===== src/rtl/loop_addr_gen_if.sv =====
// loop_addr_gen_if: start/job, counter-side and address-stream signals of the loop address generator
interface loop_addr_gen_if #(
    parameter int NDEPTH   = 3,
    parameter int IDXMAXDW = 11,
    parameter int STRIDEDW = 16,
    parameter int ADDRDW   = 16
);
    logic                               start;
    logic [ADDRDW-1:0]                  base;
    logic [NDEPTH-1:0][STRIDEDW-1:0]    stride;
    logic [NDEPTH-1:0][IDXMAXDW-1:0]    loop_idx;
    logic [NDEPTH-1:0]                  loop_end;
    logic [2:0]                         ctl;
    logic [ADDRDW-1:0]                  addr;
    logic                               addr_last;
    logic                               addr_val;
    logic                               addr_rdy;
    logic                               busy;
    logic                               done;
    modport master (
        input  start, base, stride, loop_idx, loop_end, addr_rdy,
        output ctl, addr, addr_last, addr_val, busy, done
    );
    modport slave (
        output start, base, stride, loop_idx, loop_end, addr_rdy,
        input  ctl, addr, addr_last, addr_val, busy, done
    );
endinterface


===== src/rtl/loop_addr_gen.sv =====
// loop_addr_gen: drives a nested LoopCounter and streams base + sum((idx_i-1)*stride_i) per loop point
module loop_addr_gen #(
    parameter int NDEPTH   = 3,
    parameter int IDXMAXDW = 11,
    parameter int STRIDEDW = 16,
    parameter int ADDRDW   = 16
) (
    input logic             i_clk,
    input logic             i_rst,
    loop_addr_gen_if.master bus
);
    localparam int PW = IDXMAXDW + STRIDEDW;
    typedef enum logic [2:0] {IDLE, INIT, RUN, DRAIN, DONE} state_t;
    state_t                          state_q, state_d;
    logic [ADDRDW-1:0]               base_q, base_d, addr_q, addr_d, offset;
    logic [NDEPTH-1:0][STRIDEDW-1:0] stride_q, stride_d;
    logic                            val_q, val_d, last_q, last_d, done_q, done_d;
    logic                            load, all_end;
    logic [PW-1:0]                   prod;
    logic [2:0]                      ctl;
    assign all_end = &bus.loop_end;
    assign load    = (state_q == RUN) && (!val_q || bus.addr_rdy);
    // an index of 0 saturates to a zero term instead of underflowing
    always_comb begin
        offset = '0;
        prod   = '0;
        for (int i = 0; i < NDEPTH; i++) begin
            prod   = (bus.loop_idx[i] == '0) ? '0 :
                     PW'(bus.loop_idx[i] - IDXMAXDW'(1)) * PW'(stride_q[i]);
            offset = offset + ADDRDW'(prod);
        end
    end
    always_comb begin
        state_d  = state_q;
        base_d   = base_q;
        stride_d = stride_q;
        addr_d   = addr_q;
        val_d    = val_q;
        last_d   = last_q;
        done_d   = (state_q == DONE);
        ctl      = 3'b000;
        case (state_q)
            IDLE: if (bus.start) begin
                base_d   = bus.base;
                stride_d = bus.stride;
                state_d  = INIT;
            end
            INIT: begin
                ctl     = 3'b101;
                state_d = RUN;
            end
            RUN: if (load) begin
                addr_d  = base_q + offset;
                val_d   = 1'b1;
                last_d  = all_end;
                ctl     = all_end ? 3'b000 : 3'b110;
                state_d = all_end ? DRAIN : RUN;
            end
            DRAIN: if (bus.addr_rdy && val_q) begin
                val_d   = 1'b0;
                state_d = DONE;
            end
            DONE:    state_d = IDLE;
            default: state_d = IDLE;
        endcase
    end
    always_ff @(posedge i_clk or posedge i_rst) begin
        if (i_rst) begin
            state_q  <= IDLE;
            base_q   <= '0;
            stride_q <= '0;
            addr_q   <= '0;
            val_q    <= 1'b0;
            last_q   <= 1'b0;
            done_q   <= 1'b0;
        end else begin
            state_q  <= state_d;
            base_q   <= base_d;
            stride_q <= stride_d;
            addr_q   <= addr_d;
            val_q    <= val_d;
            last_q   <= last_d;
            done_q   <= done_d;
        end
    end
    assign bus.ctl       = ctl;
    assign bus.addr      = addr_q;
    assign bus.addr_val  = val_q;
    assign bus.addr_last = last_q;
    assign bus.busy      = (state_q != IDLE);
    assign bus.done      = done_q;
endmodule


===== src/flat_wrapper.sv =====
// flat-port wrapper written by rule: the top's interface ports become plain ports
module loop_addr_gen_flat 
#(
    parameter int NDEPTH   = 3,
    parameter int IDXMAXDW = 11,
    parameter int STRIDEDW = 16,
    parameter int ADDRDW   = 16
)
  (i_clk, i_rst, bus_start, bus_base, bus_stride, bus_loop_idx, bus_loop_end, bus_addr_rdy, bus_ctl, bus_addr, bus_addr_last, bus_addr_val, bus_busy, bus_done);
  loop_addr_gen_if #(.NDEPTH(NDEPTH), .IDXMAXDW(IDXMAXDW), .STRIDEDW(STRIDEDW), .ADDRDW(ADDRDW)) bus_i ();
  input logic i_clk;
  input logic i_rst;
  input wire logic [$bits(bus_i.start)-1:0] bus_start;
  input wire logic [$bits(bus_i.base)-1:0] bus_base;
  input wire logic [$bits(bus_i.stride)-1:0] bus_stride;
  input wire logic [$bits(bus_i.loop_idx)-1:0] bus_loop_idx;
  input wire logic [$bits(bus_i.loop_end)-1:0] bus_loop_end;
  input wire logic [$bits(bus_i.addr_rdy)-1:0] bus_addr_rdy;
  output wire logic [$bits(bus_i.ctl)-1:0] bus_ctl;
  output wire logic [$bits(bus_i.addr)-1:0] bus_addr;
  output wire logic [$bits(bus_i.addr_last)-1:0] bus_addr_last;
  output wire logic [$bits(bus_i.addr_val)-1:0] bus_addr_val;
  output wire logic [$bits(bus_i.busy)-1:0] bus_busy;
  output wire logic [$bits(bus_i.done)-1:0] bus_done;
  assign bus_i.start = bus_start;
  assign bus_i.base = bus_base;
  assign bus_i.stride = bus_stride;
  assign bus_i.loop_idx = bus_loop_idx;
  assign bus_i.loop_end = bus_loop_end;
  assign bus_i.addr_rdy = bus_addr_rdy;
  assign bus_ctl = bus_i.ctl;
  assign bus_addr = bus_i.addr;
  assign bus_addr_last = bus_i.addr_last;
  assign bus_addr_val = bus_i.addr_val;
  assign bus_busy = bus_i.busy;
  assign bus_done = bus_i.done;
  loop_addr_gen #(.NDEPTH(NDEPTH), .IDXMAXDW(IDXMAXDW), .STRIDEDW(STRIDEDW), .ADDRDW(ADDRDW)) u_core (.i_clk(i_clk), .i_rst(i_rst), .bus(bus_i));
endmodule

===== config.mk =====
export PLATFORM = asap7
export DESIGN_NAME = loop_addr_gen_flat
export DESIGN_NICKNAME = d
export VERILOG_FILES = /design/src/rtl/loop_addr_gen_if.sv /design/src/rtl/loop_addr_gen.sv /design/src/flat_wrapper.sv
export SDC_FILE = /design/constraint.sdc
export NUM_CORES = 1
export LEC_CHECK = 0
export ABC_CLOCK_PERIOD_IN_PS = 1720
export BUFFER_PORTS_ARGS = -buffer_cell BUFx2_ASAP7_75t_R
export CAP_MARGIN = 20
export CORE_ASPECT_RATIO = 0.8
export CORE_MARGIN = 1.5
export CORE_UTILIZATION = 40
export CORNER = BC
export DETAILED_ROUTE_END_ITERATION = 16
export PLACE_DENSITY = 0.59
export SYNTH_ARGS = -nofsm -noshare
export SYNTH_HDL_FRONTEND = slang
export SYNTH_SLANG_ARGS = --single-unit
export TNS_END_PERCENT = 30

===== constraint.sdc =====
# times in ps, capacitances in fF
create_clock -name i_clk -period 1720 [get_ports i_clk]
set_input_delay 516 -clock i_clk [delete_from_list [all_inputs] [get_ports i_clk]]
set_output_delay 516 -clock i_clk [all_outputs]
set_load 1 [all_outputs]

=== After elaboration in Yosys (flattened, before gate mapping) ===
Index checks and enable logic that the tools add are counted.
W data, S select, Z words.

* Reduce and logical (&&, ||, !) cells: 15
* Add/subtract/negate cells: 6
* Equal/unequal tests: 7
* Multiply operators: 3
* Multiplexer cells: 14

{| class="wikitable"
|+ Operators with widths
! operator !! count
|-
| $mul A27 B16 Y16 || 3
|-
| $add A16 B16 Y16 || 3
|-
| $mux W16 || 3
|-
| $sub A11 B1 Y12 const B || 3
|-
| $logic_not A11 Y1 || 3
|-
| $mux W3 || 5
|-
| $pmux W3 S4 || 1
|-
| $reduce_and A3 Y1 || 3
|-
| $eq A3 B2 Y1 const B || 2
|-
| $pmux W3 S2 || 1
|-
| $ne A2 B1 Y1 const B || 2
|-
| $reduce_and A2 Y1 || 2
|-
| $eq A3 B1 Y1 const B || 1
|-
| $eq A3 B3 Y1 const B || 1
|-
| $logic_not A3 Y1 || 1
|-
| $mux W1 || 3
|-
| $reduce_bool A3 Y1 || 1
|-
| $logic_and A1 B1 Y1 || 2
|-
| $ne A2 B2 Y1 const B || 1
|-
| $pmux W1 S2 || 1
|-
| $reduce_bool A2 Y1 || 1
|-
| $logic_not A1 Y1 || 1
|-
| $logic_or A1 B1 Y1 || 1
|}

* Register bits after elaboration: 86
* Logic and storage cells: 54
* Input bits: 104

=== Depth between registers and ports, before layout ===
Gate-level depths: netlist of run 1.

* Depth in word-level cells: 6
* Gate-level depth with buffers: 39
* Depth with buffers taken out: 37

=== Worst setup path after synthesis of run 1 ===
OpenSTA, ideal clock, no wires.

* Kind: input-to-reg
* Start point: in bus_loop_idx[22]
* End point: reg u_core.addr_q[15] (netlist: u_core.bus.addr[15])
* Path slack: 309.5 ps
* Cell stages on the path: 36
* Data arrival time: 1395.7 ps
* Required time: 1705.3 ps
* Library setup time: 14.7 ps
* Buffers on the path: 2
* Cells stage by stage: BUFx2 OR3x1 XOR2x2 BUFx2 NOR2x1 FAx1 XNOR2x2 XNOR2x2 OR4x1 INVx1 FAx1 XNOR2x2 FAx1 INVx1 FAx1 INVx1 FAx1 MAJx2 MAJx2 INVx1 FAx1 XOR2x2 XNOR2x2 AND2x2 FAx1 INVx1 FAx1 MAJx2 MAJx2 MAJx2 MAJx2 XNOR2x2 XNOR2x2 NAND3x1 AO21x1 AO31x2

* Longest elaborated chain between the ends: 5
* Elaborated cells on any way between the ends: 6
* Those cells by class: add/sub (3); mul (1); mux (1); reduce/logical (1)

{| class="wikitable"
|+ Ends and longest elaborated chain
! item !! RTL line !! RTL
|-
| start, declared || flat_wrapper.sv:16 || <nowiki>input wire logic [$bits(bus_i.loop_idx)-1:0] bus_loop_idx;</nowiki>
|-
| $sub A11 B1 Y12 || loop_addr_gen.sv:29 || <nowiki>PW'(bus.loop_idx[i] - IDXMAXDW'(1)) * PW'(stride_q[i]);</nowiki>
|-
| $mul A27 B16 Y16 || loop_addr_gen.sv:29 ||
|-
| $mux W16 * || loop_addr_gen.sv:28 || <nowiki>prod = (bus.loop_idx[i] == '0) ? '0 :</nowiki>
|-
| $add A16 B16 Y16 * || loop_addr_gen.sv:30 || <nowiki>offset = offset + ADDRDW'(prod);</nowiki>
|-
| $add A16 B16 Y16 * || loop_addr_gen.sv:53 || <nowiki>addr_d = base_q + offset;</nowiki>
|-
| end signal, assigned || loop_addr_gen.sv:80 || <nowiki>addr_q <= addr_d;</nowiki>
|-
| end, declared || loop_addr_gen.sv:15 || <nowiki>logic [ADDRDW-1:0] base_q, base_d, addr_q, addr_d, offset;</nowiki>
|}

Every way passes the cells marked *; elsewhere a longest branch is shown, timed or not.
A chain may end at the register's enable or synchronous reset.

=== Worst setup path after layout of run 1 ===
Ends and elaborated chain as after synthesis.

==> flow_metrics.tcl, run 1 <==
set metrics [dict create \
    rsz0062_at_grt "false" \
    synth_seq_cells 86 \
    cp_slowest_cell "FAx1" \
    via_per_inst 7.14 \
    endpoint "u_core.bus.addr[15]" \
    grt_usage_pct 8.91 \
    drv_slew 0 \
    grt_pass1_wl_um 9330 \
    postPlaceCellArea_um2 269 \
    critPathMaxStageDelay_ps 65 \
    cpMostUsedCell "FAx1" \
    fin_worst_skew_ps 3.82 \
    startpoint_type "primary input" \
    pin_count 127 \
    cts.clk_slew.worst_paths_ps 14 \
    ant_nets 0 \
    drtIter0Drc 454 \
    drc 0 \
    wl_per_cell_um 2.36 \
    drive_above_1_share_pct 34.3 \
    synthTopCellsByArea "FAx1 20%, DFFASRHQNx1 13%, XNOR2x2 11%, NOR2x1 9.7%, INVx1 7.0%" \
    path_max_fanout 35 \
    fp.dieW_um 31.5 \
    core_um2 637 \
    num_antenna_cells 0 \
    grt-busiest-layer "M2" \
    grt_use_m4_pct 1.88 \
    rows 83 \
    yosysTopAreaCell "FAx1" \
    seq_area_frac_synth_pct 12.6 \
    syn_area_um2 259 \
    end_kind "flip-flop" \
    final_cell_mix "416 x INVx1, 286 x NOR2x1, 260 x FAx1" \
    relSlewSlack_pct 40.1 \
    routed_wl_um 5970 \
    synthCells 2213 \
    crit_family "adder cells" \
    ff2ff_path_depth 32 \
    critPathArrivalTime_ps 1482 \
    hp-class "flip-flop to flip-flop" \
    yosysWarningCount 1 \
    hpwl_um 4840 \
    grt_max_degree 52 \
    post_cts_resized 0 \
    hold_viol_final 0 \
    clk_latency_ps 47 \
    synth.distinct_cells 42 \
    cts_buffer_depth 2 \
    cp.buffers_inverters 6 \
    worstSetupPathType "primary input to flip-flop" \
    hold_buffers 0 \
    yosysTopAreaCellShare_pct 20.5 \
    cts_setup_buffers 0 \
    use_m3_pct 16.9 \
    maxCapViolations 0 \
    grt_util_m2_pct 23.1 \
    reg2reg_to "u_core.bus.addr[15]" \
    cp.depth 35 \
    final_common_cell "INVx1" \
    r2r_slack_ps 768 \
    required_ps 1751 \
    grt_pass1_vias 16851 \
    period_needed_ps 1451 \
    design.die.area_um2 811 \
    status "finished clean" \
    nets 2683 \
    setup_violations 0 \
    die_h_um 25.8 \
    max_freq_mhz 689 \
    initial_utilization_pct 40.7 \
    cts_tree "done" \
    overflow 0 \
    startpoint "bus_loop_idx[22]" \
    ctsRootBufferMaster "BUFx8" \
    htree_levels 3 \
    numCtsBuffers 9 \
    vias 18088 \
    fin_area_um2 272 \
    clock_sinks 86 \
    final.period_utilization_pct 84.4 \
    synth.avg_cell_area_um2 0.117 \
    worst_pin_slew_ps 192 \
    portBuffers 126 \
    gp_congestion 0.582 \
    syn_to_final_growth_pct 4.98 \
    dr.pass1.iters 4 \
    fin_tns_setup_ps 0 \
    r2r-start "u_core.stride_q[34]" \
]
-- metal layers --
layer	up-vias	routed length [µm]
M1	6323	-
M2	10614	2500
M3	1037	2790
M4	114	528
M5	0	146
M6	0	0
M7	-	0
-- worst register-to-register path: cells and delay by family (launching register included) --
family	cells	stage delay, ps
AND/OR/NAND/NOR	4	98
adder cells (fa/ha/maj)	14	447
buffers and inverters	5	63
flip-flops	1	101
AO/OA/AOI/OAI	2	36
XOR/XNOR	7	194
-- worst min path at each step --
stage                                     from                    to  slack, ps  depth (start not counted)
final                     u_core.bus.addr_last  u_core.bus.addr_last         40                          1
after global routing      u_core.bus.addr_last  u_core.bus.addr_last         43                          1
after CTS                 u_core.bus.addr_last  u_core.bus.addr_last         40                          1
after detailed placement  u_core.bus.addr_last  u_core.bus.addr_last         40                          1
after global placement    u_core.bus.addr_last  u_core.bus.addr_last         39                          1
after floorplan           u_core.bus.addr_last  u_core.bus.addr_last         38                          1
-- layout make-up --
type | count | area (µm²)
Fill cell | 3337 | 364
Multi-Input combinational cell | 1589 | 199
Sequential cell | 86 | 32.6
Inverter | 417 | 18.3
Timing Repair Buffer | 130 | 9.54
Tap cell | 208 | 6.07
Tie cell | 86 | 3.76
Clock buffer | 12 | 2.22
Clock inverter | 4 | 0.394
-- cell families (layout without fill, tap and decap cells) --
| family | after synthesis | after routing | share of synthesized area (%) |
|---|---|---|---|
| AND/OR/NAND/NOR | 661 | 661 | 22.7 |
| buffers and inverters | 537 | 563 | 10.5 |
| AO/OA/AOI/OAI | 326 | 326 | 13.1 |
| adder cells (fa/ha/maj) | 323 | 323 | 23.7 |
| XOR/XNOR | 279 | 279 | 17.3 |
| flip-flops | 86 | 86 | 12.6 |
| other | 1 | 86 | 0.0169 |
-- synth_stat cells (all sizes together) --
library cell / count
AO222: 2
OR5: 5
OAI21: 18
AND4: 5
DFFASRHQN: 86
AOI21: 15
TIEHI: 1
AOI22: 4
AO32: 9
BUF: 120
NAND3: 2
XOR2: 84
NOR2: 289
OR3: 68
OA211: 11
AO31: 1
AO21: 118
OR4: 16
OA21: 122
AND2: 74
OA33: 1
AO221: 7
OR2: 96
MAJ: 63
NAND2: 76
OA222: 2
INV: 417
FA: 260
OA22: 4
AO22: 5
NOR3: 1
AND3: 29
AOI211: 4
XNOR2: 195
OAI22: 3
-- state kept, by name, indices dropped and copies added (netlist names) --
signal and flops:
u_core.bus.addr_last 1, u_core.stride_q 48, u_core.bus.done 1, u_core.base_q 16, u_core.state_q 3, u_core.bus.addr_val 1
u_core.bus.addr 16
-- per-stage QoR --
step / std cells / hold slack (ps) / setup slack [ps] / utilization [%]
5_1_grt: 2532 / 42.7 / 237 / 42.7
3_5_place_dp: 2516 / 39.8 / 229 / 42.3
2_1_floorplan: 2298 / 38.2 / 310 / -
4_1_cts: 2532 / 40.0 / 279 / 42.7
3_3_place_gp: 2516 / 39.3 / 240 / 42.3
6_report: 2532 / 39.6 / 269 / 42.7
Power of run 1 is left out: the tool's default activity adds up to more than one toggle a clock period on the data nets, which glitch-free logic cannot reach.
==> inputs of run 2 (changes only) <==
- ABC_AREA: default -> 1
- ABC_CLOCK_PERIOD_IN_PS: 1720 -> 1260
- PLACE_DENSITY: 0.59 -> 0.61
- clock period: 1720 -> 1260 ps (I/O delays scaled with it)
==> run 2 against run 1 <==
Global-route usage is 0.081 points lower. Die area is 0.13% higher. Critical path depth is 3 higher. Sequential cell count stayed put. Wire length is 2.3% lower. First-iteration DRC count is 15% higher. Area after synthesis is 0.14% higher. Clock skew is 1.3 ps higher. Register-to-register slack worse by 350 ps. Worst setup slack worse by 200 ps. Critical path type unchanged. Largest cell class unchanged.
==> flow_metrics.tcl, run 2 <==
set metrics [dict create \
    status "finished clean" \
    synth_fa_ha_area_share_pct 20.8 \
    critPathArrivalTime_ps 1224 \
    synth_comb_area_leader "simple AND/OR/NAND/NOR gates" \
    pin_count 127 \
    drc 0 \
    period_needed_ps 1192 \
    worst_pin_slew_ps 187 \
    final-seq-area_um2 32.6 \
    drive_above_1_share_pct 30.3 \
    clock_sinks 86 \
    fin_worst_skew_ps 5.09 \
    vias 18080 \
    cts_buffer_depth 2 \
    max_freq_mhz 839 \
    synthTopCellsByArea "FAx1 20%, DFFASRHQNx1 13%, XOR2x2 12%, INVx1 8.2%, AND2x2 8.0%" \
    synth_seq_cells 86 \
    hold_buffers 0 \
    htree_levels 3 \
    hp-class "flip-flop to flip-flop" \
    fin_tns_setup_ps 0 \
    synth.distinct_cells 36 \
    synth_common_cells "487 x INVx1, 260 x FAx1, 236 x AND2x2" \
    final_cell_mix "486 x INVx1, 260 x FAx1, 236 x AND2x2" \
    instances_no_fill 2653 \
    startpoint_type "primary input" \
    numCtsBuffers 9 \
    setup_slack_ps 68.2 \
    initial_utilization_pct 40.7 \
    final.period_utilization_pct 94.6 \
    die_h_um 25.8 \
    rows 83 \
    end_kind "flip-flop" \
    yosysTopAreaCellShare_pct 20.5 \
    worstSetupPathType "primary input to flip-flop" \
    largest_register_ffs 48 \
    maxCapViolations 0 \
    endpoint "u_core.bus.addr[15]" \
    final_common_cell "INVx1" \
    synthXorXnorAreaFrac_pct 15.8 \
    cp_slowest_cell "FAx1" \
    grt_pass1_vias 17286 \
    synthCells 2269 \
    setup_violations 0 \
    cts_tree "done" \
    min_path_cells 1 \
    rsz0062_at_grt "false" \
    yosysWarningCount 1 \
    required_ps 1292 \
    grt_max_degree 71 \
    reg2reg_to "u_core.bus.addr[15]" \
    clk_latency_ps 49 \
    syn_area_um2 260 \
    drv_slew 0 \
    yosysTopAreaCell "FAx1" \
    portBuffers 126 \
    largest-register "u_core.stride_q" \
    drtIter0Drc 523 \
    post_cts_resized 0 \
    async_reset_ff_share_pct 100 \
    r2r-start "u_core.stride_q[33]" \
    fp.dieW_um 31.5 \
    overflow 0 \
    cts.clk_slew.worst_paths_ps 14 \
    ant_nets 0 \
    fillerInstances 3375 \
    dp_slack_ps 19.1 \
    routed_wl_um 5830 \
    multiInputGateArea_um2 200 \
    seq_area_frac_synth_pct 12.6 \
    synth-compound-area-share_pct 11.9 \
    synth.avg_cell_area_um2 0.114 \
    r2r_slack_ps 417 \
    num_antenna_cells 0 \
    ctsRootBufferMaster "BUFx8" \
    startpoint "bus_loop_idx[12]" \
    cts_setup_buffers 0 \
    post-place-cells 2637 \
    nets 2804 \
    wl_per_cell_um 2.20 \
    synth-simple-area-share_pct 28.6 \
    critPathMaxStageDelay_ps 75 \
    via_per_inst 6.81 \
    hold_viol_final 0 \
    core_um2 638 \
    design.die.area_um2 812 \
    syn_to_final_growth_pct 6.90 \
    path_max_fanout 10 \
    grt_pass1_wl_um 9240 \
    ff2ff_path_depth 33 \
    relSlewSlack_pct 41.5 \
    gp_congestion 0.599 \
    dr.pass1.iters 4 \
    synthFlopType "DFFASRHQNx1" \
    grt_usage_pct 8.83 \
    yosysMostFrequentCell "INVx1" \
    hpwl_um 4980 \
]
run 2: cell count changes after synthesis, moves of 36 or more:
cell     previous run  this run
AND2x2             72       236
XNOR2x2           184        55
XOR2x2             84       199
OA21x2            122        32
NAND2x1            76       161
AND3x1             29       107
OR2x2              95        23
INVx1             417       487
OR3x1              66         1
NOR2x1            286       222
MAJx2              63         6
BUFx2             112        60
OAI21x1            18        54
run 2: final cells by class:
type / count / share of cell area (%)
Clock inverter: 6 / 0.294
Timing Repair Buffer: 142 / 3.84
Multi-Input combinational cell: 1623 / 72.1
Tap cell: 208 / 2.19
Tie cell: 86 / 1.36
Sequential cell: 86 / 11.8
Inverter: 492 / 7.79
Clock buffer: 10 / 0.652
run 2: cell families after synthesis:
logic type,Yosys count
AND/OR/NAND/NOR,807
buffers and inverters,559
AO/OA/AOI/OAI,294
adder cells (fa/ha/maj),266
XOR/XNOR,256
flip-flops,86
other,1
run 2: critical path: cells and delay by family:
kind / cells / cell delay (ps)
compound gates: 7 / 114
xor+xnor: 4 / 99
fa+ha+maj: 8 / 321
buf+inv: 8 / 99
simple gates: 11 / 205
run 2: worst min path at each step:
stage / from / to / slack [ps]
2_1_floorplan: u_core.bus.addr[11] / u_core.bus.addr[11] / 38
3_3_place_gp: u_core.bus.addr_last / u_core.bus.addr_last / 39
3_5_place_dp: u_core.bus.addr_last / u_core.bus.addr_last / 41
4_1_cts: u_core.bus.addr_last / u_core.bus.addr_last / 41
5_1_grt: u_core.bus.addr_last / u_core.bus.addr_last / 42
6_report: u_core.bus.addr_last / u_core.bus.addr_last / 41
run 2: layer usage:
layer	vias up	routed length, µm	track usage, %
M1	6497	-	-
M2	10453	2310	21.8
M3	1015	2780	17.3
M4	113	594	2.37
M5	2	151	1.69
M6	0	1	0
M7	-	0	0
run 2: through the flow:
stage	cell area (µm²)	utilization (%)	hold WS (ps)
global route	277	43.5	42.3
finish	277	43.5	41.1
detailed placement	275	43.1	41.0
floorplan	263	-	37.9
global placement	275	43.1	39.1
CTS	277	43.5	41.2
Power of run 2 is left out for the same reason.
==> inputs of run 3 (changes only) <==
- RECOVER_POWER: default -> 100
==> run 3 against run 2 <==
The run now ends with max-capacitance violations, max-slew violations unresolved. Critical path depth down 6. Register-to-register slack hardly changed. Global-route usage stayed put.
==> flow_metrics.tcl, run 3 (synthesized netlist as in run 2, its figures left out) <==
set metrics [dict create \
    critPathMaxStageDelay_ps 59 \
    design.die.area_um2 812 \
    cts_setup_buffers 0 \
    htree_levels 3 \
    grt_usage_pct 8.83 \
    rows 83 \
    grt_pass1_vias 17286 \
    critPathArrivalTime_ps 1239 \
    ctsRootBufferMaster "BUFx8" \
    pin_count 127 \
    setup_violations 0 \
    drtIter0Drc 504 \
    maxCapViolations 1 \
    worstSetupPathType "primary input to flip-flop" \
    final_cell_mix "487 x INVx1, 260 x FAx1, 236 x AND2x2" \
    initial_utilization_pct 40.7 \
    portBuffers 126 \
    dr.pass1.iters 4 \
    via_per_inst 6.84 \
    dr_wl_m3_um 2790 \
    post_cts_resized 0 \
    ant_nets 0 \
    fin_util_pct 43.4 \
    vias 18157 \
    routed_wl_um 5840 \
    cts_buffer_depth 2 \
    die_h_um 25.8 \
    rsz0062_at_grt "false" \
    final.period_utilization_pct 95.8 \
    core_um2 638 \
    syn_to_final_growth_pct 6.78 \
    cpMostUsedCell "FAx1" \
    m2_length_um 2300 \
    drive_above_1_share_pct 30.1 \
    drc 0 \
    overflow 0 \
    hp-class "flip-flop to flip-flop" \
    fp.dieW_um 31.5 \
    fillerInstances 3377 \
    largest-register "u_core.stride_q" \
    required_ps 1292 \
    path_max_fanout 8 \
    drv_slew 46 \
    end_kind "flip-flop" \
    hold_viol_final 0 \
    gp_congestion 0.599 \
    hold_buffers 0 \
    final_common_cell "INVx1" \
    num_antenna_cells 0 \
    worst_pin_slew_ps 338 \
    wl_m4_um 600 \
    status "finished, violations left" \
    grt_max_degree 71 \
    nets 2804 \
    grt_pass1_wl_um 9240 \
    violations "max-capacitance violations, max-slew violations" \
    relSlewSlack_pct -5.61 \
    period_needed_ps 1207 \
    hpwl_um 4980 \
    fin_tns_setup_ps 0 \
    top_layer "M5" \
    cp_slowest_cell "FAx1" \
    fin_worst_skew_ps 5.15 \
    cts.clk_slew.worst_paths_ps 14 \
    clock_sinks 86 \
    startpoint_type "primary input" \
    max_freq_mhz 829 \
    wl_per_cell_um 2.20 \
    largest_register_ffs 48 \
    numCtsBuffers 9 \
    clk_latency_ps 49 \
    cts_tree "done" \
]
## run 3: cell count changes in the layout (fill, tap and decap cells not counted)
cell and change:
NAND3x1 +1, INVx1 +1, BUFx3 -4, NAND3x2 -1, INVx2 -1, AND3x2 -1
NOR2x1 +2, NOR2x2 -2, BUFx2 +4, AND3x1 +1
## run 3: critical path: cells and delay by family
family          cells  cell delay, ps
compound gates      7             114
fa+ha+maj           8             368
xor+xnor            4              98
simple gates        8             192
buf+inv             5              79
## run 3: path summary, 6_finish.rpt
check / end / slack [ps] / startpoint / cells after the start
max in group asynchronous: u_core.bus.addr_last / 682 / i_rst / 3
min reg2reg: u_core.bus.addr_last / 41 / u_core.bus.addr_last / 1
min: u_core.bus.addr_last / 41 / u_core.bus.addr_last / 1
max reg2reg: u_core.bus.addr[15] / 417 / u_core.stride_q[33] / 33
max: u_core.bus.addr[15] / 53 / bus_loop_idx[23] / 32
min in group asynchronous: u_core.stride_q[31] / 411 / i_rst / 2
## run 3: metal layers
| layer | vias to the layer above | track usage [%] |
|---|---|---|
| M1 | 6498 | - |
| M2 | 10501 | 21.8 |
| M3 | 1047 | 17.3 |
| M4 | 111 | 2.37 |
| M5 | 0 | 1.69 |
| M6 | 0 | 0 |
| M7 | - | 0 |
## run 3: layout make-up
class	count	area, µm²	area share [%]
clock buffers	10	1.81	0.652
flip-flops and latches	86	32.6	11.8
clock inverters	6	0.816	0.295
multi-input cells	1623	200	72.1
tie cells	86	3.76	1.36
well taps	208	6.07	2.19
inverters	492	21.6	7.79
repair buffers	142	10.6	3.82
## run 3: metrics by stage
step	hold slack, ps	instances	setup slack (ps)	cell area [µm²]
finish	41.1	2653	53.2	277
CTS	41.2	2653	70.5	277
global route	42.3	2653	16.0	277
floorplan	37.9	2354	74.4	263
detailed placement	41.0	2637	19.1	275
global placement	39.1	2637	38.5	275
Power of run 3 is left out for the same reason.
